==> src/rtl/dot_accum_pkg.sv <==
`default_nettype none
// ============================================================================
//  Module   : dot_accum_pkg
//  Purpose  : Shared types and default constants for the dot-product
//             accumulator (state encoding, default N / G / CNT_W / TMO).
//  Ports    : none (package)
//  Revision : 1.0 - initial release
// ============================================================================
package dot_accum_pkg;

  localparam int DEF_N       = 4;   // operand width
  localparam int DEF_G       = 4;   // accumulator guard bits
  localparam int DEF_CNT_W   = 8;   // element-count width
  localparam int TMO_MARGIN  = 4;   // multiply timeout slack beyond N cycles
  localparam int DEF_TMO     = DEF_N + TMO_MARGIN;

  typedef enum logic [1:0] {
    IDLE  = 2'd0,
    ISSUE = 2'd1,
    WAIT  = 2'd2,
    OUT   = 2'd3
  } state_t;

endpackage
`default_nettype wire

==> src/rtl/dot_accum_add.sv <==
`default_nettype none
// ============================================================================
//  Module   : dot_accum_add
//  Purpose  : W-bit accumulator adder with carry detection. When the build
//             macro DOT_ACCUM_SAT_EN is defined, any overflow clamps the sum
//             to all-ones; otherwise the sum wraps modulo 2^W.
//  Ports    : a_i       in  W  current accumulator
//             b_i       in  W  addend (zero-extended product)
//             ext_ovf_i in  1  overflow already present in the addend
//             sum_o     out W  new accumulator value
//             ovf_o     out 1  carry out of the add OR ext_ovf_i
//  Revision : 1.0 - initial release
// ============================================================================
module dot_accum_add #(
  parameter int W = 12
) (
  input  logic [W-1:0] a_i,
  input  logic [W-1:0] b_i,
  input  logic         ext_ovf_i,
  output logic [W-1:0] sum_o,
  output logic         ovf_o
);

  logic [W:0] full_sum;

  assign full_sum = {1'b0, a_i} + {1'b0, b_i};
  assign ovf_o    = full_sum[W] | ext_ovf_i;

`ifdef DOT_ACCUM_SAT_EN
  // Once clamped, every later non-zero add carries again, so the
  // accumulator stays pinned at all-ones until it is cleared.
  assign sum_o = ovf_o ? {W{1'b1}} : full_sum[W-1:0];
`else
  assign sum_o = full_sum[W-1:0];
`endif

endmodule
`default_nettype wire

==> src/rtl/dot_accum.sv <==
`default_nettype none
// ============================================================================
//  Module   : dot_accum
//  Purpose  : Streams (a,b) element pairs to an external shift-add
//             multiplier and accumulates the products into a dot product.
//             Build macro DOT_ACCUM_SAT_EN selects a saturating accumulator
//             (default: wrapping).
//  Ports    : clk, rst_n                 clock, synchronous active-low reset
//             in_valid/in_ready          element handshake
//             in_a, in_b, in_last        operands and end-of-vector flag
//             mul_load, mul_a, mul_b     multiplier start pulse and operands
//             mul_valid, mul_p, mul_cout multiplier done level and product
//             out_valid/out_ready        result handshake
//             out_sum, out_count         dot product and element count
//             ovf, err                   sticky overflow / timeout flags
//  Revision : 1.0 - initial release
// ============================================================================
module dot_accum
  import dot_accum_pkg::*;
#(
  parameter int N     = DEF_N,
  parameter int G     = DEF_G,
  parameter int CNT_W = DEF_CNT_W,
  parameter int TMO   = N + TMO_MARGIN
) (
  input  logic               clk,
  input  logic               rst_n,
  input  logic               in_valid,
  output logic               in_ready,
  input  logic [N-1:0]       in_a,
  input  logic [N-1:0]       in_b,
  input  logic               in_last,
  output logic               mul_load,
  output logic [N-1:0]       mul_a,
  output logic [N-1:0]       mul_b,
  input  logic               mul_valid,
  input  logic [2*N-1:0]     mul_p,
  input  logic               mul_cout,
  output logic               out_valid,
  input  logic               out_ready,
  output logic [2*N+G-1:0]   out_sum,
  output logic [CNT_W-1:0]   out_count,
  output logic               ovf,
  output logic               err
);

  localparam int ACC_W = 2 * N + G;
  localparam int WC_W  = $clog2(TMO + 1);

  state_t             state_q, state_d;
  logic [N-1:0]       a_q, a_d, b_q, b_d;
  logic               last_q, last_d;
  logic [ACC_W-1:0]   acc_q, acc_d;
  logic [CNT_W-1:0]   cnt_q, cnt_d;
  logic               ovf_q, ovf_d, err_q, err_d;
  logic [WC_W-1:0]    wcnt_q, wcnt_d;

  logic [ACC_W-1:0]   prod_ext;
  logic [ACC_W-1:0]   add_sum;
  logic               add_ovf;

  assign prod_ext = ACC_W'(mul_p);

  dot_accum_add #(.W(ACC_W)) u_add (
    .a_i       (acc_q),
    .b_i       (prod_ext),
    .ext_ovf_i (mul_cout),
    .sum_o     (add_sum),
    .ovf_o     (add_ovf)
  );

  // Operands come straight from the latch registers, which only change in
  // IDLE, so they are stable for the whole ISSUE/WAIT window.
  assign mul_a     = a_q;
  assign mul_b     = b_q;
  assign out_sum   = acc_q;
  assign out_count = cnt_q;
  assign ovf       = ovf_q;
  assign err       = err_q;

  always_comb begin
    state_d   = state_q;
    a_d       = a_q;
    b_d       = b_q;
    last_d    = last_q;
    acc_d     = acc_q;
    cnt_d     = cnt_q;
    ovf_d     = ovf_q;
    err_d     = err_q;
    wcnt_d    = wcnt_q;
    in_ready  = 1'b0;
    mul_load  = 1'b0;
    out_valid = 1'b0;

    case (state_q)
      IDLE: begin
        in_ready = 1'b1;
        if (in_valid) begin
          a_d     = in_a;
          b_d     = in_b;
          last_d  = in_last;
          state_d = ISSUE;
        end
      end

      ISSUE: begin
        mul_load = 1'b1;
        wcnt_d   = '0;
        state_d  = WAIT;
      end

      WAIT: begin
        wcnt_d = wcnt_q + WC_W'(1);
        // mul_valid still shows the previous "idle" level on the first
        // WAIT cycle, so it is only trusted from the second cycle on.
        if (mul_valid && (wcnt_q != '0)) begin
          acc_d   = add_sum;
          cnt_d   = cnt_q + CNT_W'(1);
          if (add_ovf) begin
            ovf_d = 1'b1;
          end
          state_d = last_q ? OUT : IDLE;
        end else if (wcnt_q == WC_W'(TMO - 1)) begin
          err_d   = 1'b1;
          acc_d   = '0;
          cnt_d   = '0;
          state_d = IDLE;
        end
      end

      OUT: begin
        out_valid = 1'b1;
        if (out_ready) begin
          acc_d   = '0;
          cnt_d   = '0;
          ovf_d   = 1'b0;
          err_d   = 1'b0;
          state_d = IDLE;
        end
      end

      default: state_d = IDLE;
    endcase
  end

  always_ff @(posedge clk) begin
    if (!rst_n) begin
      state_q <= IDLE;
      a_q     <= '0;
      b_q     <= '0;
      last_q  <= 1'b0;
      acc_q   <= '0;
      cnt_q   <= '0;
      ovf_q   <= 1'b0;
      err_q   <= 1'b0;
      wcnt_q  <= '0;
    end else begin
      state_q <= state_d;
      a_q     <= a_d;
      b_q     <= b_d;
      last_q  <= last_d;
      acc_q   <= acc_d;
      cnt_q   <= cnt_d;
      ovf_q   <= ovf_d;
      err_q   <= err_d;
      wcnt_q  <= wcnt_d;
    end
  end

endmodule
`default_nettype wire

==> config.mk <==
export PLATFORM = asap7
export DESIGN_NAME = dot_accum
export DESIGN_NICKNAME = d
export VERILOG_FILES = /design/src/rtl/dot_accum_pkg.sv /design/src/rtl/dot_accum_add.sv /design/src/rtl/dot_accum.sv
export SDC_FILE = /design/constraint.sdc
export NUM_CORES = 1
export LEC_CHECK = 0
export BUFFER_PORTS_ARGS = -buffer_cell BUFx2_ASAP7_75t_R
export CAP_MARGIN = 20
export CELL_PAD_IN_SITES_DETAIL_PLACEMENT = 1
export CELL_PAD_IN_SITES_GLOBAL_PLACEMENT = 2
export CORE_AREA = 1 1 11.1 11.3
export CORNER = WC
export DETAILED_ROUTE_END_ITERATION = 12
export DIE_AREA = 0 0 12.1 12.3
export HOLD_SLACK_MARGIN = 8.0
export PLACE_DENSITY_LB_ADDON = 0.1
export SYNTH_ARGS = -nofsm -noshare
export SYNTH_HDL_FRONTEND = slang
export SYNTH_SLANG_ARGS = --single-unit
==> constraint.sdc <==
# times in ps, capacitances in fF
create_clock -name clk -period 750 [get_ports clk]
set_input_delay 225 -clock clk [delete_from_list [all_inputs] [get_ports clk]]
set_output_delay 225 -clock clk [all_outputs]
set_load 1 [all_outputs]
==> results of run 1 <==
==> registers in the layout, summed over array words and instances, names as in the netlist <==
name and count:
err 1, ovf 1, state_q 2, mul_a 4
out_count 8, wcnt_q 4, out_sum 12, mul_b 4
last_q 1
==> power groups by stage <==
stage	logic (mW)	registers (mW)	clock network, mW
after floorplan	0.0290	0.0556	0
after global placement	0.0323	0.0577	0
after detailed placement	0.0321	0.0577	0
after CTS	0.0323	0.0557	0.0359
after global routing	0.0341	0.0560	0.0373
final	0.0318	0.0556	0.0353
==> layer usage <==
layer  track usage, %  up-vias  wire length, um
M1                  -     1048                -
M2               14.3     1343              321
M3               11.4       99              317
M4               2.47       30               48
M5               1.73        0               25
M6                  0        0                0
M7                  0        -                0
==> layout by cell type (no fill, tap or decap), types with 12 or more instances in the layout <==
cell      count
BUFx2        62
AND3x1       12
OA21x2       16
INVx1        43
OR3x1        12
AO21x1       19
NAND2x1      14
AND2x2       18
OA211x2      15
DFFHQNx1     37
==> per-stage QoR <==
stage	power (mW)	cell area [um2]	util [%]	hold WS, ps	std cells
after detailed placement	0.0898	39.2	39.0	104	396
after CTS	0.124	40.2	40.0	104	404
after floorplan	0.0845	34.5	-	98.9	287
after global routing	0.127	40.2	40.0	107	404
after global placement	0.0900	39.2	39.0	102	396
final	0.123	40.2	40.0	102	404
==> cells by family (layout without fill, tap and decap cells) <==
group / count (synthesis) / in the layout
AOI/OAI and AO/OA: 73 / 73
xor gates and xnor gates: 13 / 13
adders and majority gates: 6 / 6
buffers and inverters: 69 / 112
DFF: 37 / 37
and+or+nand+nor: 89 / 89
==> worst max-delay path, cell delays in order (launching register included) <==
cell and delay, ps:
DFFHQNx1 157, INVx1 74, AND2x2 53, BUFx2 32
==> Yosys cell counts, types with 3 or more instances <==
library cell  number
INVx1             43
DFFHQNx1          37
BUFx2             22
AO21x1            19
AND2x2            18
OA21x2            16
OA211x2           15
NAND2x1           14
AND3x1            12
OR3x1             12
NOR2x1            10
XNOR2x2           10
AND4x1             7
MAJx2              5
AO22x1             4
AO32x1             4
INVx2              4
NOR3x1             4
OAI21x1            4
AND5x1             3
OR2x2              3
==> worst paths after layout <==
path / to / slack [ps] / cells after the start
max: mul_load / 127 / 3
min: out_count[4] / 102 / 2
max reg2reg: out_sum[11] / 228 / 7
min reg2reg: out_count[4] / 102 / 2
==> area by class of cell <==
cell class / count / share of cell area [%]
Clock inverter: 1 / 0.181
Multi-Input combinational cell: 181 / 49.7
Sequential cell: 37 / 26.9
Tap cell: 74 / 5.37
Timing Repair Buffer: 57 / 10.3
Clock buffer: 7 / 2.29
Inverter: 47 / 5.26
==> results.toml, run 1 <==
[clock_network]
clock_path_buffers = 2
htree_num_levels = 2
post_cts_resized = 0
clock_sinks = 37
cts_setup_buffers = 0
ctsHoldBuffers = 0
clk_pin_slew_ps = 61
cts-root-buf = "BUFx2"
cts_buffers = 5
cts_tree = "built"
clock_latency_ps = 81

[final_layout]
area_growth_pct = 16.5
antennaDiodeCount = 0
drive_above_1_share_pct = 43.6
nFillCells = 664
multiInputGateArea_um2 = 20.0
regArea_um2 = 10.8
fin_nets = 353

[detailed_routing]
vias_per_cell = 6.24
ant_nets = 0
drc = 0
drt_pre_antenna_iters = 4
vias = 2520
wl_per_cell_um = 1.76
wirelength_um = 713
first_iter_violations = 75

[logic_synthesis]
synth_warnings = 1
synth_comb_area_leader = "simple AND/OR/NAND/NOR gates"
yosysTopAreaCell = "DFFHQNx1"
synth.top_cells.by_area = "DFFHQNx1 31%, INVx1 5.5%, OA211x2 5.1%"
synthSimpleGateAreaFrac_pct = 24.7
ys_seq_area_share_pct = 31.3
syn_inst = 287
synth_seq_cells = 37
avgSynthCellArea_um2 = 0.120
netlist_area_um2 = 34.5
synth-compound-area-share_pct = 24.5
yosys.area_share.adder_pct = 2.50
synthXorXnorAreaFrac_pct = 6.13
synth.net_count = 311
netlist.area_leader.share_pct = 31.3
synth_cell_type_count = 36
async_flop_share_pct = 0
ys.flop_type = "DFFHQNx1"

[pwr]
power_frac_comb_pct = 25.9
p_sw_uw = 36.5
leakagePower_nw = 538
swShare_pct = 29.8
peakVddDrop_v = 0.00139
seqPwrFrac_pct = 45.3
clkPwrFrac_pct = 28.8
internal_power_uw = 85.6
p_per_area_nw_per_um2 = 3050

[setup_path]
crit_fanout = 13
worstSetupStartpointType = "register"
crit_type = "register to output pin"
worstSetupStartpoint = "state_q[0]"
endpoint_kind = "output pin"
rr_startpoint = "wcnt_q[0]"
crit_required_ps = 525
crit_arrival_ps = 398

[floorplan]
die_h_um = 12.3
die_area_um2 = 149
core-area_um2 = 100
initial_core_util_pct = 34.4
io_pins = 56
fp-row-count = 37
fp.dieW_um = 12.1

[placement]
dpl_worst_slack_ps = 90.2
hpwlAfterDp_um = 545
port_buffers = 55
gp_congestion = 0.522

[timing]
finalSetupTns_ps = 0
slew_headroom_pct = 46.8
tightest_slew_ps = 170
rsz0062_at_grt = "false"
finalHoldViolCount = 0
setup_violations = 0
setup_slack_ps = 127
fin_crit_ps = 623
fin_worst_skew_ps = 7.77
slew_viol_final = 0
max_freq_mhz = 1610
period_share_pct = 83.0

[global_routing]
grt_overflow_total = 0
grt_usage_pct = 6.11
grt_pass1_wl_um = 1190
grt_pass1_vias = 2559
grt_max_degree = 22

[min_path]
worstHoldStart = "out_count[4]"
hold_class = "register to register"

[run]
maxCapViolCount = 0

[run_status]
status = "finished clean"
Note: power is estimated with default switching activity, not from simulation.
==> run 2, diff against run 1 <==
CORE_AREA = 1 1 11.7 11.9   (was 1 1 11.1 11.3)
DIE_AREA = 0 0 12.7 12.9   (was 0 0 12.1 12.3)
clock period = 520 ps   (was 750 ps; I/O delays follow)
==> results.toml, run 2 (synthesized netlist as in run 1, its figures left out) <==
[timing]
setup_violations = 0
tightest_slew_ps = 145
setup_slack_ps = 23.2
finalSetupTns_ps = 0
fin_crit_ps = 497
rsz0062_at_grt = "false"
holdWs_ps = 104
slew_headroom_pct = 54.7
finalHoldViolCount = 0
slew_viol_final = 0
fin_worst_skew_ps = 5.38
max_freq_mhz = 2010
period_share_pct = 95.5

[setup_path]
cp-endpoint = "mul_load"
worstSetupStartpointType = "register"
crit_required_ps = 364
rr_startpoint = "out_sum[0]"
endpoint_kind = "output pin"
crit_fanout = 7
worstSetupStartpoint = "state_q[0]"
crit_type = "register to output pin"
r2r_cells = 10
r2r_setup_slack_ps = 24
worstReg2RegEnd = "out_sum[8]"
crit_arrival_ps = 341

[final_layout]
drive_above_1_share_pct = 46.1
nFillCells = 739
antennaDiodeCount = 0
final_cell_mix = "71 x BUFx2, 43 x INVx1, 37 x DFFHQNx1"
design_area_um2 = 41.7
final_common_cell = "BUFx2"
largest_reg_flops = 12
area_growth_pct = 21.0
finalNonFillerCells = 425
fin_nets = 368

[placement]
dpl_worst_slack_ps = -51.2
gp_congestion = 0.501
port_buffers = 55
placed_area_um2 = 40.6
hpwlAfterDp_um = 598
placed_cells = 417

[floorplan]
core-area_um2 = 115
fp-row-count = 40
fp.dieW_um = 12.7
io_pins = 56
die_area_um2 = 164
initial_core_util_pct = 30.0
die_h_um = 12.9

[detailed_routing]
drt_pre_antenna_iters = 3
wirelength_um = 765
ant_nets = 0
dr_wl_m4_um = 45
wl_m2_um = 334
vias = 2631
route.m3.wl_um = 359
drc = 0
wl_per_cell_um = 1.80
vias_per_cell = 6.19
first_iter_violations = 42

[min_path]
hold_class = "register to register"

[pwr]
p_per_area_nw_per_um2 = 4460
peakVddDrop_v = 0.00134
leakagePower_nw = 565

[clock_network]
post_cts_resized = 0
cts_tree = "built"
clock_path_buffers = 2
clock_latency_ps = 82
cts_buffers = 5
ctsHoldBuffers = 0
htree_num_levels = 2
clock_sinks = 37
cts_setup_buffers = 0
cts-root-buf = "BUFx4"
clk_pin_slew_ps = 38

[global_routing]
use_m2_pct = 13.0
grt_usage_pct = 5.81
m4_usage_pct = 2.14
grt_pass1_wl_um = 1220
use_m3_pct = 11.5
grt_overflow_total = 0
grt_busiest_layer = "M2"
grt_pass1_vias = 2609
grt_max_degree = 20

[run]
maxCapViolCount = 0

[run_status]
status = "finished clean"
## run 2: cell count changes in the layout (fill, tap and decap cells not counted), sizes merged
cell,before,now
BUF,64,79
## run 2: critical path: stages (launching register included)
cell and delay (ps):
DFFHQNx1 120, INVx1 58, AND2x2 48, BUFx2 31
## run 2: how the worst min path moves through the flow
stage | endpoint | slack, ps | from | cells past startpoint
finish | out_count[6] | 104 | out_count[6] | 2
floorplan | out_count[4] | 99 | out_count[4] | 2
global route | out_count[6] | 108 | out_count[6] | 2
CTS | out_count[6] | 105 | out_count[6] | 2
global placement | out_count[6] | 104 | out_count[5] | 2
detailed placement | out_count[6] | 104 | out_count[6] | 2
## run 2: layout make-up
| type | count | area, um2 | share of cell area [%] |
|---|---|---|---|
| flip-flops and latches | 37 | 10.8 | 25.9 |
| repair buffers | 72 | 5.32 | 12.8 |
| multi-input cells | 181 | 20.0 | 48.0 |
| clock buffers | 7 | 1.06 | 2.55 |
| clock inverters | 1 | 0.0729 | 0.175 |
| inverters | 47 | 2.11 | 5.07 |
| well taps | 80 | 2.33 | 5.59 |
## run 2: routing by layer
metal	vias up	part of all wire (%)
M1	1077	-
M2	1420	44
M3	97	47
M4	37	5.9
M5	0	3.4
M6	0	0
M7	-	0
## run 2: metrics by stage
| stage | total power, mW | util [%] |
|---|---|---|
| after floorplan | 0.122 | - |
| after global placement | 0.133 | 35.3 |
| after detailed placement | 0.133 | 35.3 |
| after CTS | 0.188 | 36.3 |
| after global routing | 0.193 | 36.3 |
| final | 0.186 | 36.3 |
## run 2: where the power goes
group          total, mW  internal [mW]  switching (mW)
Clock             0.0565         0.0320          0.0244
Combinational     0.0506         0.0252          0.0249
Sequential        0.0789         0.0745         0.00433
==> run 3, diff against run 2 <==
CORE_AREA = 1 1 11.5 11.7   (was 1 1 11.7 11.9)
CTS_BUF_LIST = BUFx8_ASAP7_75t_R   (was default)
DIE_AREA = 0 0 12.5 12.7   (was 0 0 12.7 12.9)
==> results.toml, run 3 (synthesized netlist as in run 1, its figures left out) <==
[setup_path]
crit_required_ps = 570
crit_arrival_ps = 547
rr_startpoint = "out_sum[0]"
r2r_cells = 10
worstSetupStartpointType = "register"
endpoint_kind = "register"
crit_type = "register to register"
crit_fanout = 4
worstReg2RegEnd = "out_sum[8]"
r2r_setup_slack_ps = 23

[run]
maxCapViolCount = 0

[final_layout]
finalNonFillerCells = 426
nFillCells = 706
area_growth_pct = 21.5
final_common_cell = "BUFx2"
largest_reg_flops = 12
fin_util_pct = 38.2
fin_nets = 371
final_cell_mix = "75 x BUFx2, 43 x INVx1, 37 x DFFHQNx1"
antennaDiodeCount = 0
drive_above_1_share_pct = 46.6
design_area_um2 = 41.9

[pwr]
internal_power_uw = 132
peakVddDrop_v = 0.00157
power_frac_comb_pct = 27.0
swShare_pct = 28.9
p_per_area_nw_per_um2 = 4450
seqPwrFrac_pct = 42.6
leakagePower_nw = 570
p_sw_uw = 53.8
clkPwrFrac_pct = 30.4

[timing]
tightest_slew_ps = 143
setup_violations = 0
period_share_pct = 95.5
slew_headroom_pct = 55.4
setup_slack_ps = 23.5
fin_worst_skew_ps = 3.59
holdWs_ps = 105
slew_viol_final = 0
fin_crit_ps = 497
max_freq_mhz = 2010
rsz0062_at_grt = "false"
finalHoldViolCount = 0

[min_path]
hold_class = "register to register"
worstHoldStart = "err"
hold_depth = 2
whs_endpoint = "err"

[detailed_routing]
first_iter_violations = 41
vias_per_cell = 6.17
wl_per_cell_um = 1.79
vias = 2630
drt_pre_antenna_iters = 3
wirelength_um = 763
ant_nets = 0
drc = 0

[global_routing]
grt_max_degree = 19
use_m2_pct = 13.5
grt_pass1_vias = 2672
use_m3_pct = 12.3
grt_usage_pct = 6.07
m4_usage_pct = 2.46
grt_overflow_total = 0
grt_busiest_layer = "M2"
grt_pass1_wl_um = 1240

[placement]
dpl_worst_slack_ps = -55.3
placed_cells = 418
hpwlAfterDp_um = 596
gp_congestion = 0.506
placed_area_um2 = 40.7
port_buffers = 55

[clock_network]
clock_path_buffers = 2
htree_num_levels = 2
cts-root-buf = "BUFx8"
cts_buffers = 5
cts_setup_buffers = 0
clock_latency_ps = 68
clock_sinks = 37
cts_tree = "built"
ctsHoldBuffers = 0
post_cts_resized = 0
clk_pin_slew_ps = 24

[floorplan]
io_pins = 56
fp-row-count = 39
die_area_um2 = 159
fp.dieW_um = 12.5
core-area_um2 = 110
die_h_um = 12.7
initial_core_util_pct = 31.4

[run_status]
status = "finished clean"
-- run 3: layer usage --
metal	wire (um)	up-vias
M7	0	-
M6	0	0
M5	18	2
M4	51	29
M3	370	94
M2	322	1421
M1	-	1084
-- run 3: power groups by stage --
| stage | Clock [mW] | Combinational (mW) | Sequential, mW |
|---|---|---|---|
| final | 0.0568 | 0.0503 | 0.0794 |
| after global routing | 0.0602 | 0.0539 | 0.0799 |
| after global placement | 0 | 0.0511 | 0.0818 |
| after detailed placement | 0 | 0.0510 | 0.0819 |
| after CTS | 0.0581 | 0.0512 | 0.0795 |
| after floorplan | 0 | 0.0416 | 0.0801 |
-- run 3: critical path: stages, from the launching register on --
cell and delay [ps]:
DFFHQNx1 87, INVx2 24, AND2x4 34, FAx1 39, INVx1 25, MAJx2 47
AO221x1 50, OA211x2 61, OA21x2 40, XNOR2x2 43, AND2x2 28
-- run 3: cell type report --
type	count	area [um2]	area share [%]
Clock buffer	6	1.05	2.51
Inverter	47	2.11	5.05
Clock inverter	2	0.160	0.383
Timing Repair Buffer	75	5.47	13.1
Tap cell	78	2.27	5.43
Sequential cell	37	10.8	25.8
Multi-Input combinational cell	181	20.0	47.8
-- run 3: worst max path at each step --
stage	end	start	slack (ps)
final	out_sum[8]	out_sum[0]	23
after floorplan	out_sum[8]	mul_p[0]	-18
after CTS	out_sum[8]	out_sum[0]	20
after detailed placement	out_sum[8]	mul_p[0]	-55
after global routing	out_sum[8]	out_sum[0]	6
after global placement	out_sum[8]	mul_p[0]	-53
-- run 3: per-stage QoR --
step,setup TNS (ps),power (mW)
2_1_floorplan,-18.4,0.122
3_3_place_gp,-127,0.133
3_5_place_dp,-143,0.133
4_1_cts,0,0.189
5_1_grt,0,0.194
6_report,0,0.187
